==> src/rtl/full_adder_8bit.sv <==
// Ripple-carry adder built from WIDTH full-adder cells, with combinational sum/carry outputs
// and a one-stage registered copy that also carries a two's-complement overflow flag.
module full_adder_8bit #(
   parameter int unsigned WIDTH = 8
) (
   input  logic             clk,
   input  logic             rst_n,
   input  logic [WIDTH-1:0] a,
   input  logic [WIDTH-1:0] b,
   input  logic             c_in,
   output logic [WIDTH-1:0] sum,
   output logic             c_out,
   output logic [WIDTH-1:0] sum_q,
   output logic             c_out_q,
   output logic             ovf_q
);

   logic [WIDTH:0]   carry;
   logic [WIDTH-1:0] sum_bits;
   logic             ovf;

   logic [WIDTH-1:0] sum_d;
   logic             c_out_d;
   logic             ovf_d;

   // Chain evaluated in one process so the carry vector is a single ordered ripple.
   always_comb begin
      carry    = '0;
      sum_bits = '0;
      carry[0] = c_in;
      for (int i = 0; i < WIDTH; i++) begin
         sum_bits[i]  = a[i] ^ b[i] ^ carry[i];
         carry[i + 1] = (a[i] & b[i]) | (carry[i] & (a[i] ^ b[i]));
      end
   end

   assign sum   = sum_bits;
   assign c_out = carry[WIDTH];

   // Carry into the MSB disagreeing with carry out of it means the signed result wrapped.
   assign ovf = carry[WIDTH] ^ carry[WIDTH-1];

   always_comb begin
      sum_d   = sum_bits;
      c_out_d = carry[WIDTH];
      ovf_d   = ovf;
   end

   always_ff @(posedge clk or negedge rst_n) begin
      if (!rst_n) begin
         sum_q   <= '0;
         c_out_q <= 1'b0;
         ovf_q   <= 1'b0;
      end else begin
         sum_q   <= sum_d;
         c_out_q <= c_out_d;
         ovf_q   <= ovf_d;
      end
   end

endmodule

==> config.mk <==
export PLATFORM = ihp-sg13g2
export DESIGN_NAME = full_adder_8bit
export DESIGN_NICKNAME = d
export VERILOG_FILES = /design/src/rtl/full_adder_8bit.sv
export SDC_FILE = /design/constraint.sdc
export NUM_CORES = 1
export LEC_CHECK = 0
export ABC_AREA = 1
export ABC_CLOCK_PERIOD_IN_PS = 1600
export BUFFER_PORTS_ARGS = -buffer_cell sg13g2_buf_4
export CORE_AREA = 18 18 81 84
export DETAILED_ROUTE_END_ITERATION = 8
export DIE_AREA = 0 0 99 102
export PLACE_DENSITY_LB_ADDON = 0.2
export SLEW_MARGIN = 20
export SYNTH_ARGS = -nofsm -noshare
export SYNTH_HDL_FRONTEND = slang
export SYNTH_SLANG_ARGS = --single-unit
==> constraint.sdc <==
create_clock -name clk -period 1.6 [get_ports clk]
set_input_delay 0.08 -clock clk [delete_from_list [all_inputs] [get_ports clk]]
set_output_delay 0.08 -clock clk [all_outputs]
set_load 0.02 [all_outputs]
==> results of run 1 <==
==> logic make-up after synthesis <==
group,Yosys count
AOI/OAI and AO/OA,1
DFF,10
buffers and inverters,4
and+or+nand+nor,32
xor gates and xnor gates,13
==> stage by stage <==
step	total power, W	hold slack [ns]	instances
6_report	0.000719	0.0946	101
2_1_floorplan	0.000504	0.177	60
5_1_grt	0.000756	0.0780	101
3_3_place_gp	0.000646	0.261	98
4_1_cts	0.000729	0.0939	101
3_5_place_dp	0.000647	0.259	98
==> state kept, by name, indices dropped and copies added (netlist names) <==
name / count
c_out_q: 1
ovf_q: 1
sum_q: 8
==> path summary, 6_finish.rpt <==
kind                       start  cells past startpoint  slack (ns)                 end
max                         a[0]                     18        0.38              sum[7]
min                        rst_n                      1        0.09  sum_q[6]$_DFF_PN0_
max in group asynchronous  rst_n                      2        1.22  sum_q[2]$_DFF_PN0_
min in group clk            a[7]                      3        0.13   c_out_q$_DFF_PN0_
==> final cells by class <==
type / instances / area (µm²)
sequential: 10 / 490
clock buffer: 3 / 27.2
fill: 272 / 2440
timing repair buffer: 38 / 544
inverter: 4 / 23.6
multi-input combinational: 46 / 483
==> metal layers <==
metal   global-route usage, %  share of wire, %  vias to the layer above
Metal1                      -                 -                      274
Metal2                   9.17                65                      172
Metal3                   3.60                35                        0
Metal4                      0                 0                        0
Metal5                      0                 0                        -
==> critical path: stages <==
cell and delay, ns:
buf_4 0.07, nor2_2 0.03, o21ai_1 0.13, nand2_1 0.09, nand2_2 0.05, nand2_2 0.05, nand2_2 0.04, nand2_2 0.05
nand2_2 0.04, nand2_2 0.05, nand2_2 0.05, nand2_2 0.05, nand2_2 0.05, nand2_2 0.06, nand2_2 0.05, nand2_1 0.05
nand2_1 0.05, buf_4 0.11
==> layout by cell type (no fill, tap or decap), drive strengths merged <==
cell type	count
buf	41
nand2	26
xor2	12
dfrbpq	10
inv	4
nor2	3
nand3	2
o21ai	1
nor2b	1
xnor2	1
==> power by group through the flow <==
stage,combinational (W),clock (W),sequential [W]
after CTS,0.000251,0.0000861,0.000393
after detailed placement,0.000250,0,0.000397
after global placement,0.000249,0,0.000397
after floorplan,0.0000828,0,0.000421
final,0.000243,0.0000839,0.000392
after global routing,0.000264,0.0000977,0.000394
==> summary.txt, run 1 <==
Outcome
  – Status: finished clean

Worst setup path
  – Required @ worst endpoint: 1.52 ns
  – Critical path arrival: 1.14 ns
  – CP Capture Type: primary output
  – Crit path kind: in -> out
  – Crit path launch type: input port
  – Crit-path max FO: 3

Logic synthesis
  – XOR/XNOR Fraction of Synth Area: 18.9%
  – Synth cell types: 12
  – Top-area cell type share of the netlist area: 49.2%
  – Synthesized area per cell: 16.6 µm²
  – Most frequent cell after synthesis: nand2_1
  – Synthesized flop and latch total: 10
  – Mapped Cells: 60
  – Post-synth top flop: dfrbpq_1
  – Net count after synthesis: 79
  – Largest cells by area after synthesis: dfrbpq_1 49%, xor2_1 17%, nand2_2 12%
  – Complex-gate fraction of the synthesized area: 0.911%
  – Synthesized cell area: 996 µm²
  – Simple-gate share of the synthesized area: 28.6%
  – Sequential area share after synthesis: 49.2%
  – Commonest cells post-synth: 15 x nand2_1, 12 x xor2_1, 11 x nand2_2
  – Mux cell area share after synthesis: 0%
  – Largest family of logic cells by synthesized area: simple AND/OR/NAND/NOR gates
  – Synth area leader: dfrbpq_1
  – Yosys Warn Count: 1

Route
  – WL final: 2.08 mm
  – Metal2 wire length: 1.36 mm
  – Length of the first detailed-routing pass in iterations: 2
  – Via count: 446
  – # DRC: 0
  – Vias/cell: 4.42
  – Detail Route Antenna Nets: 0
  – WL Metal4: 0 µm
  – Iter 0 DRT Violations: 11
  – WL/cell: 20.6 µm
  – Routed wl Metal3: 718 µm

STA
  – Max-slew headroom: 91.1%
  – Setup_tns: 0 ns
  – FMAX: 817 MHz
  – Worst Max-Slew Pin Slew: 0.223 ns
  – Fin crit period: 1.22 ns
  – RSZ-0062 raised after global routing: no
  – Final Setup Violations: 0
  – Max-fanout violation count: 0
  – Final worst-path setup slack: 0.375 ns
  – Slew Limit Fails: 0
  – Hold Vio Cnt, Final: 0
  – Period utilisation layout: 76.5%

Placement
  – Detailed Place HPWL: 1.90 mm
  – Pre-CTS WS: 0.370 ns
  – Placed instance area: 0.00154 mm²
  – GPL Wtd Cong: 0.490
  – Port Buf Inserts: 37

Clock tree
  – Post_cts resized: 0
  – Clk root buf: buf_2
  – TritonCTS clock tree: built
  – Post-CTS setup buffers: 0
  – CTS buffer count: 3
  – Hold buffers post-CTS: 0
  – Clock buffer depth: 2
  – Clock Pin Slew Worst Setup and Hold Paths: 0.06 ns
  – H-tree depth: 1
  – CTS sink count: 10

Floorplan
  – IO Pins: 38
  – Row count: 17
  – Initial core utilization: 24.8%
  – Die Area: 0.0101 mm²
  – Die height: 102 µm
  – Core area: 0.00401 mm²
  – Tap Cells: 0
  – DIE WIDTH: 99 µm

Cells and area
  – Finished Core Util: 39.1%
  – Layout net count: 122
  – Post-route cell area: 0.00157 mm²
  – ANT cells: 0
  – Layout area overhead: 57.4%
  – Share of cells above drive strength 1: 53.5%

Power and ir drop
  – Combinational power share: 33.7%
  – Int Pwr: 0.000548 W
  – NetSw: 0.000171 W
  – Leak Pwr: 162 nW
  – Seq pwr share: 54.6%
  – Sw Share: 23.8%
  – Peak VDD IR: 1190 µV
  – PwrDens: 459 mW/mm²
  – Clk pwr share: 11.7%

Global route
  – Vias in the first global route: 506
  – GRT Util Overall: 3.05%
  – Remaining Overflow, GRT: 0
  – Initial antenna violation count: 0
  – Largest net degree at the start of global routing: 9
  – First-pass GRT wire length: 3.23 mm

Run
  – Max-cap violations: 0

Hold path
  – Hold Crit Class: in -> async
Power figures use the tool's default switching activity.
==> run 2, diff against run 1 <==
Settings changed: ABC_CLOCK_PERIOD_IN_PS 1600 to 1150.
Clock period 1.6 ns to 1.15 ns, I/O delays scaled along.
==> run 2 against run 1 <==
  * Sequential share of layout area decreased by 2.9 points
  * Total power is 44% higher
  * Critical endpoint is now c_out
  * Non-clock buffer count grew 10
==> summary.txt, run 2 (synthesis gave the netlist of run 1 again) <==
Outcome
  – Status: finished clean

STA
  – Max-fanout violation count: 0 (unchanged)
  – RSZ-0062 raised after global routing: yes
  – Final Setup Violations: 0 (unchanged)
  – Slew Limit Fails: 0 (unchanged)
  – Max-slew headroom: 91.3% (+0.23 points)
  – Period utilisation layout: 97.8%
  – Worst Max-Slew Pin Slew: 0.217 ns (-0.00566 ns)
  – FMAX: 889 MHz
  – Final worst-path setup slack: 0.0257 ns (-0.350 ns)
  – Hold Vio Cnt, Final: 0 (unchanged)
  – Fin crit period: 1.12 ns

Cells and area
  – Share of cells above drive strength 1: 52.3% (-1.2 points)
  – Max reg flops: 8 (unchanged)
  – Most frequent cells in the layout: 32 x buf_4, 15 x nand2_2, 12 x xor2_1, 11 x nand2_1, 11 x buf_1
  – Commonest non-fill, non-tap cell in the layout: buf_4
  – Multi-input gate area: 497 µm² (+3.0%)
  – ANT cells: 0 (unchanged)
  – Layout area overhead: 73.2%
  – Layout net count: 132 (+8.2%)
  – Fill cell count: 266 (-2.2%)
  – Largest Register: sum_q
  – Post-route cell area: 0.00173 mm² (+10%)
  – Reg area: 490 µm² (unchanged)
  – Largest regs: sum_q x8, c_out_q x1, ovf_q x1

Hold path
  – Hold Crit Class: in -> async

Floorplan
  – Row count: 17 (unchanged)
  – IO Pins: 38 (unchanged)
  – Die height: 102 µm (unchanged)
  – Die Area: 0.0101 mm² (unchanged)
  – Core area: 0.00401 mm² (unchanged)
  – Tap Cells: 0 (unchanged)
  – DIE WIDTH: 99 µm (unchanged)
  – Initial core utilization: 24.8% (unchanged)

Route
  – Metal2 wire length: 1.46 mm (+7.4%)
  – # DRC: 0 (unchanged)
  – Iter 0 DRT Violations: 9 (-2)
  – WL Metal4: 2 µm (+2 µm)
  – WL final: 2.18 mm (+4.7%)
  – WL/cell: 19.6 µm (-4.8%)
  – Via count: 472 (+5.8%)
  – Vias/cell: 4.25 (-3.7%)
  – Detail Route Antenna Nets: 0 (unchanged)
  – Routed wl Metal3: 714 µm (-0.56%)
  – Length of the first detailed-routing pass in iterations: 4 (+2)

Clock tree
  – Clock Pin Slew Worst Setup and Hold Paths: 0.05 ns (about the same)
  – H-tree depth: 1 (unchanged)
  – TritonCTS clock tree: built
  – CTS buffer count: 3 (unchanged)
  – Clock buffer depth: 2 (unchanged)
  – Hold buffers post-CTS: 0 (unchanged)
  – CTS sink count: 10 (unchanged)
  – Clk root buf: buf_2

Power and ir drop
  – NetSw: 0.000247 W (+44%)
  – Sw Share: 23.8% (-0.049 points)
  – Seq pwr share: 52.6% (-2.0 points)
  – Peak VDD IR: 2070 µV (+74%)
  – Leak Pwr: 155 nW (-4.3%)
  – PwrDens: 601 mW/mm² (+31%)
  – Int Pwr: 0.000791 W (+44%)
  – Combinational power share: 36.1% (+2.4 points)
  – Clk pwr share: 11.2% (-0.5 points)

Worst setup path
  – CP Capture Type: primary output
  – Crit path kind: in -> out
  – Required @ worst endpoint: 1.09 ns (-0.43 ns)
  – Crit path launch type: input port
  – Critical path arrival: 1.07 ns (-0.07 ns)
  – Crit-path max FO: 3 (unchanged)

Run
  – Max-cap violations: 0 (unchanged)

Placement
  – Port Buf Inserts: 37 (unchanged)
  – Pre-CTS WS: -0.00214 ns (-0.373 ns)
  – Detailed Place HPWL: 1.85 mm (-2.3%)
  – Placed instance area: 0.00155 mm² (+0.94%)
  – GPL Wtd Cong: 0.491 (about the same)

Global route
  – GRT Util Overall: 3.00% (-0.042 points)
  – Vias in the first global route: 517 (+2.2%)
  – First-pass GRT wire length: 3.19 mm (-1.1%)
  – Remaining Overflow, GRT: 0 (unchanged)
  – Initial antenna violation count: 0 (unchanged)
  – Largest net degree at the start of global routing: 9 (unchanged)
[run 2: cell count changes in the layout (fill, tap and decap cells not counted)]
| cell | delta |
|---|---|
| buf_4 | -5 |
| nand2_2 | +4 |
| nand2_1 | -4 |
| buf_16 | +1 |
| buf_8 | +4 |
| inv_2 | -1 |
| buf_1 | +10 |
| inv_4 | +1 |
[run 2: path summary, 6_finish.rpt]
kind / from / end / slack (ns) / depth (start not counted)
max in group asynchronous: rst_n / sum_q[0]$_DFF_PN0_ / 0.79 / 2
hold / removal: rst_n / sum_q[6]$_DFF_PN0_ / 0.07 / 1
setup / recovery: b[0] / c_out / 0.03 / 18
min in group clk: b[7] / ovf_q$_DFF_PN0_ / 0.12 / 4
[run 2: layer usage]
metal / GRT usage (%) / part of all wire (%) / vias up
Metal5: 0 / 0 / -
Metal4: 0 / 0.092 / 0
Metal3: 3.68 / 33 / 2
Metal2: 8.89 / 67 / 176
Metal1: - / - / 294
[run 2: power groups by stage]
stage | registers (W) | clock network (W) | logic [W]
floorplan | 0.000586 | 0 | 0.000115
global placement | 0.000553 | 0 | 0.000348
detailed placement | 0.000553 | 0 | 0.000350
CTS | 0.000546 | 0.000121 | 0.000363
global route | 0.000548 | 0.000138 | 0.000406
finish | 0.000546 | 0.000117 | 0.000375
[run 2: area by class of cell]
cell class	count	share of cell area, %
Timing Repair Buffer	48	39.6
Clock buffer	3	1.58
Multi-Input combinational cell	46	28.8
Inverter	4	1.58
Sequential cell	10	28.4
[run 2: what timing repair did]
item                                    4_1_cts  5_1_grt
setup buffers                                 0        8
endpoints found under the setup margin        1        3
pin swaps                                     2        5
gates resized for setup                       4        7
[run 2: critical path, stage by stage]
cell     delay, ns
buf_16        0.06
nor2_2        0.06
o21ai_1       0.08
nand2_1       0.05
nand2_2       0.06
nand2_2       0.04
nand2_2       0.06
nand2_2       0.04
nand2_2       0.05
nand2_2       0.03
nand2_2       0.05
nand2_2       0.03
nand2_2       0.06
nand2_2       0.05
nand2_2       0.08
nand2_2       0.05
nand2_2       0.06
buf_8         0.08
[run 2: per-stage QoR]
| stage | total power (W) | setup TNS [ns] | instances | hold slack [ns] | utilization (%) |
|---|---|---|---|---|---|
| global placement | 0.000901 | 0 | 100 | 0.238 | 38.8 |
| floorplan | 0.000701 | 0 | 60 | 0.155 | - |
| finish | 0.00104 | 0 | 111 | 0.0743 | 43.0 |
| CTS | 0.00103 | -0.000506 | 103 | 0.0714 | 40.1 |
| detailed placement | 0.000903 | -0.00214 | 100 | 0.238 | 38.8 |
| global route | 0.00109 | -0.230 | 111 | 0.0573 | 43.0 |
==> run 3, diff against run 2 <==
Settings changed: ABC_CLOCK_PERIOD_IN_PS 1150 to 900.
Clock period 1.15 ns to 0.9 ns, I/O delays scaled along.
==> run 3 against run 2 <==
  * The flow now finishes with violations (setup timing)
  * First-iteration DRC count grew 140%
  * Combinational power grew 41%
  * Die area unchanged
  * Clock power grew 26%
  * Critical path depth unchanged
  * Largest cell class unchanged
==> summary.txt, run 3 (synthesis gave the netlist of run 1 again) <==
Clock tree
  – CTS buffer count: 3 (unchanged)
  – H-tree depth: 1 (unchanged)
  – Clock buffer depth: 2 (unchanged)
  – TritonCTS clock tree: built
  – Clk root buf: buf_2
  – Clock Pin Slew Worst Setup and Hold Paths: 0.05 ns (about the same)
  – CTS sink count: 10 (unchanged)
  – Hold buffers post-CTS: 0 (unchanged)

STA
  – Worst Max-Slew Pin Slew: 0.183 ns (-0.0347 ns)
  – Max-fanout violation count: 0 (unchanged)
  – Final worst-path setup slack: -0.152 ns (-0.178 ns)
  – Max-slew headroom: 92.7% (+1.4 points)
  – Setup_tns: -0.932 ns (-0.932 ns)
  – Final Setup Violations: 10 (+10)
  – Hold_ws: 0.0707 ns (-0.00363 ns)
  – Slew Limit Fails: 0 (unchanged)
  – Hold Vio Cnt, Final: 0 (unchanged)
  – Fin crit period: 1.05 ns
  – FMAX: 950 MHz
  – RSZ-0062 raised after global routing: yes
  – Period utilisation layout: 117%

Placement
  – Detailed Place HPWL: 1.94 mm (+5.0%)
  – Pre-CTS WS: -0.193 ns (-0.191 ns)
  – GPL Wtd Cong: 0.478 (-2.5%)
  – Port Buf Inserts: 37 (unchanged)

Floorplan
  – IO Pins: 38 (unchanged)
  – Core area: 0.00401 mm² (unchanged)
  – Row count: 17 (unchanged)
  – Die Area: 0.0101 mm² (unchanged)
  – Die height: 102 µm (unchanged)
  – DIE WIDTH: 99 µm (unchanged)
  – Tap Cells: 0 (unchanged)
  – Initial core utilization: 24.8% (unchanged)

Cells and area
  – Fill cell count: 250 (-6.0%)
  – Layout net count: 154 (+17%)
  – Max reg flops: 8 (unchanged)
  – Largest Register: sum_q
  – Layout area overhead: 92.5%
  – ANT cells: 0 (unchanged)
  – Most frequent cells in the layout: 32 x buf_4, 31 x buf_1, 17 x nand2_2, 12 x xor2_1, 10 x dfrbpq_1
  – Share of cells above drive strength 1: 46.6% (-5.6 points)
  – Largest regs: sum_q x8, c_out_q x1, ovf_q x1
  – Commonest non-fill, non-tap cell in the layout: buf_4

Worst setup path
  – CP Capture Type: primary output
  – Crit path kind: in -> out
  – Required @ worst endpoint: 0.85 ns (-0.24 ns)
  – Crit path launch type: input port
  – End point of the critical path: c_out
  – Crit. Startpoint: a[0]
  – Critical path arrival: 1.01 ns (-0.06 ns)
  – Crit-path max FO: 3 (unchanged)

Hold path
  – Hold Crit Class: in -> async

Power and ir drop
  – PwrDens: 718 mW/mm² (+19%)
  – Overall power: 0.00138 W (+33%)
  – Leak Pwr: 147 nW (-4.9%)
  – Peak VDD IR: 7590 µV (+270%)

Route
  – Detail Route Antenna Nets: 0 (unchanged)
  – Vias/cell: 4.14 (-2.6%)
  – Length of the first detailed-routing pass in iterations: 4 (unchanged)
  – Via count: 551 (+17%)
  – WL/cell: 17.9 µm (-8.4%)
  – WL final: 2.39 mm (+9.7%)
  – # DRC: 0 (unchanged)
  – Iter 0 DRT Violations: 22 (+13)

Outcome
  – Status: complete, but fails checks
  – Failing checks: setup timing

Global route
  – GRT Util Overall: 3.67% (+0.67 points)
  – Grt Metal2 use: 10.7% (+1.8 points)
  – Remaining Overflow, GRT: 0 (unchanged)
  – First-pass GRT wire length: 3.95 mm (+24%)
  – Initial antenna violation count: 0 (unchanged)
  – Most used routing layer: Metal2
  – Metal3 Resource Use GR: 4.65% (+0.97 points)
  – Vias in the first global route: 644 (+25%)
  – Largest net degree at the start of global routing: 8 (-1)
  – GR Util Metal4: 0% (unchanged)

Run
  – Max-cap violations: 0 (unchanged)
==> run 3: area by class of cell <==
class                   count  area (µm²)  area share (%)
flip-flops and latches     10         490            25.5
inverters                   4        27.2            1.42
repair buffers             70         869            45.3
multi-input cells          46         504            26.3
clock buffers               3        27.2            1.42
==> run 3: timing repair <==
action	4_1_cts	5_1_grt
pin swaps	5	6
setup buffers	22	5
resized for setup	6	5
setup endpoints to repair	6	13
==> run 3: critical path: stages <==
cell	delay, ns
buf_16	0.06
nor2_2	0.06
o21ai_1	0.08
nand2_1	0.05
nand2_2	0.05
nand2_2	0.04
nand2_2	0.05
nand2_2	0.03
nand2_2	0.05
nand2_2	0.03
nand2_2	0.05
nand2_2	0.03
nand2_2	0.06
nand2_2	0.05
nand2_2	0.07
nand2_2	0.04
nand2_2	0.06
buf_8	0.09
==> run 3: stage by stage <==
step / utilization, % / cell area [µm²] / std cells
2_1_floorplan: - / 1010 / 60
3_3_place_gp: 40.9 / 1640 / 109
3_5_place_dp: 40.9 / 1640 / 109
4_1_cts: 47.2 / 1890 / 134
5_1_grt: 47.8 / 1920 / 133
6_report: 47.8 / 1920 / 133
==> run 3: where the power goes <==
group	total (W)	internal (W)	switching [W]
sequential	0.000699	0.000685	0.0000137
clock	0.000148	0.0000661	0.0000820
combinational	0.000530	0.000294	0.000236
==> run 3: worst min-delay path by stage <==
stage,startpoint,cells past startpoint,slack (ns),to
after floorplan,rst_n,0,0.14,c_out_q$_DFF_PN0_
after global placement,rst_n,1,0.23,sum_q[7]$_DFF_PN0_
after detailed placement,rst_n,1,0.23,sum_q[7]$_DFF_PN0_
after CTS,rst_n,1,0.07,sum_q[7]$_DFF_PN0_
after global routing,rst_n,1,0.06,sum_q[7]$_DFF_PN0_
final,rst_n,1,0.07,sum_q[7]$_DFF_PN0_
==> run 3: per-layer routing <==
layer   vias to the layer above  wire, µm
Metal1                      335         -
Metal2                      212      1580
Metal3                        4       782
Metal4                        0        20
Metal5                        -         0
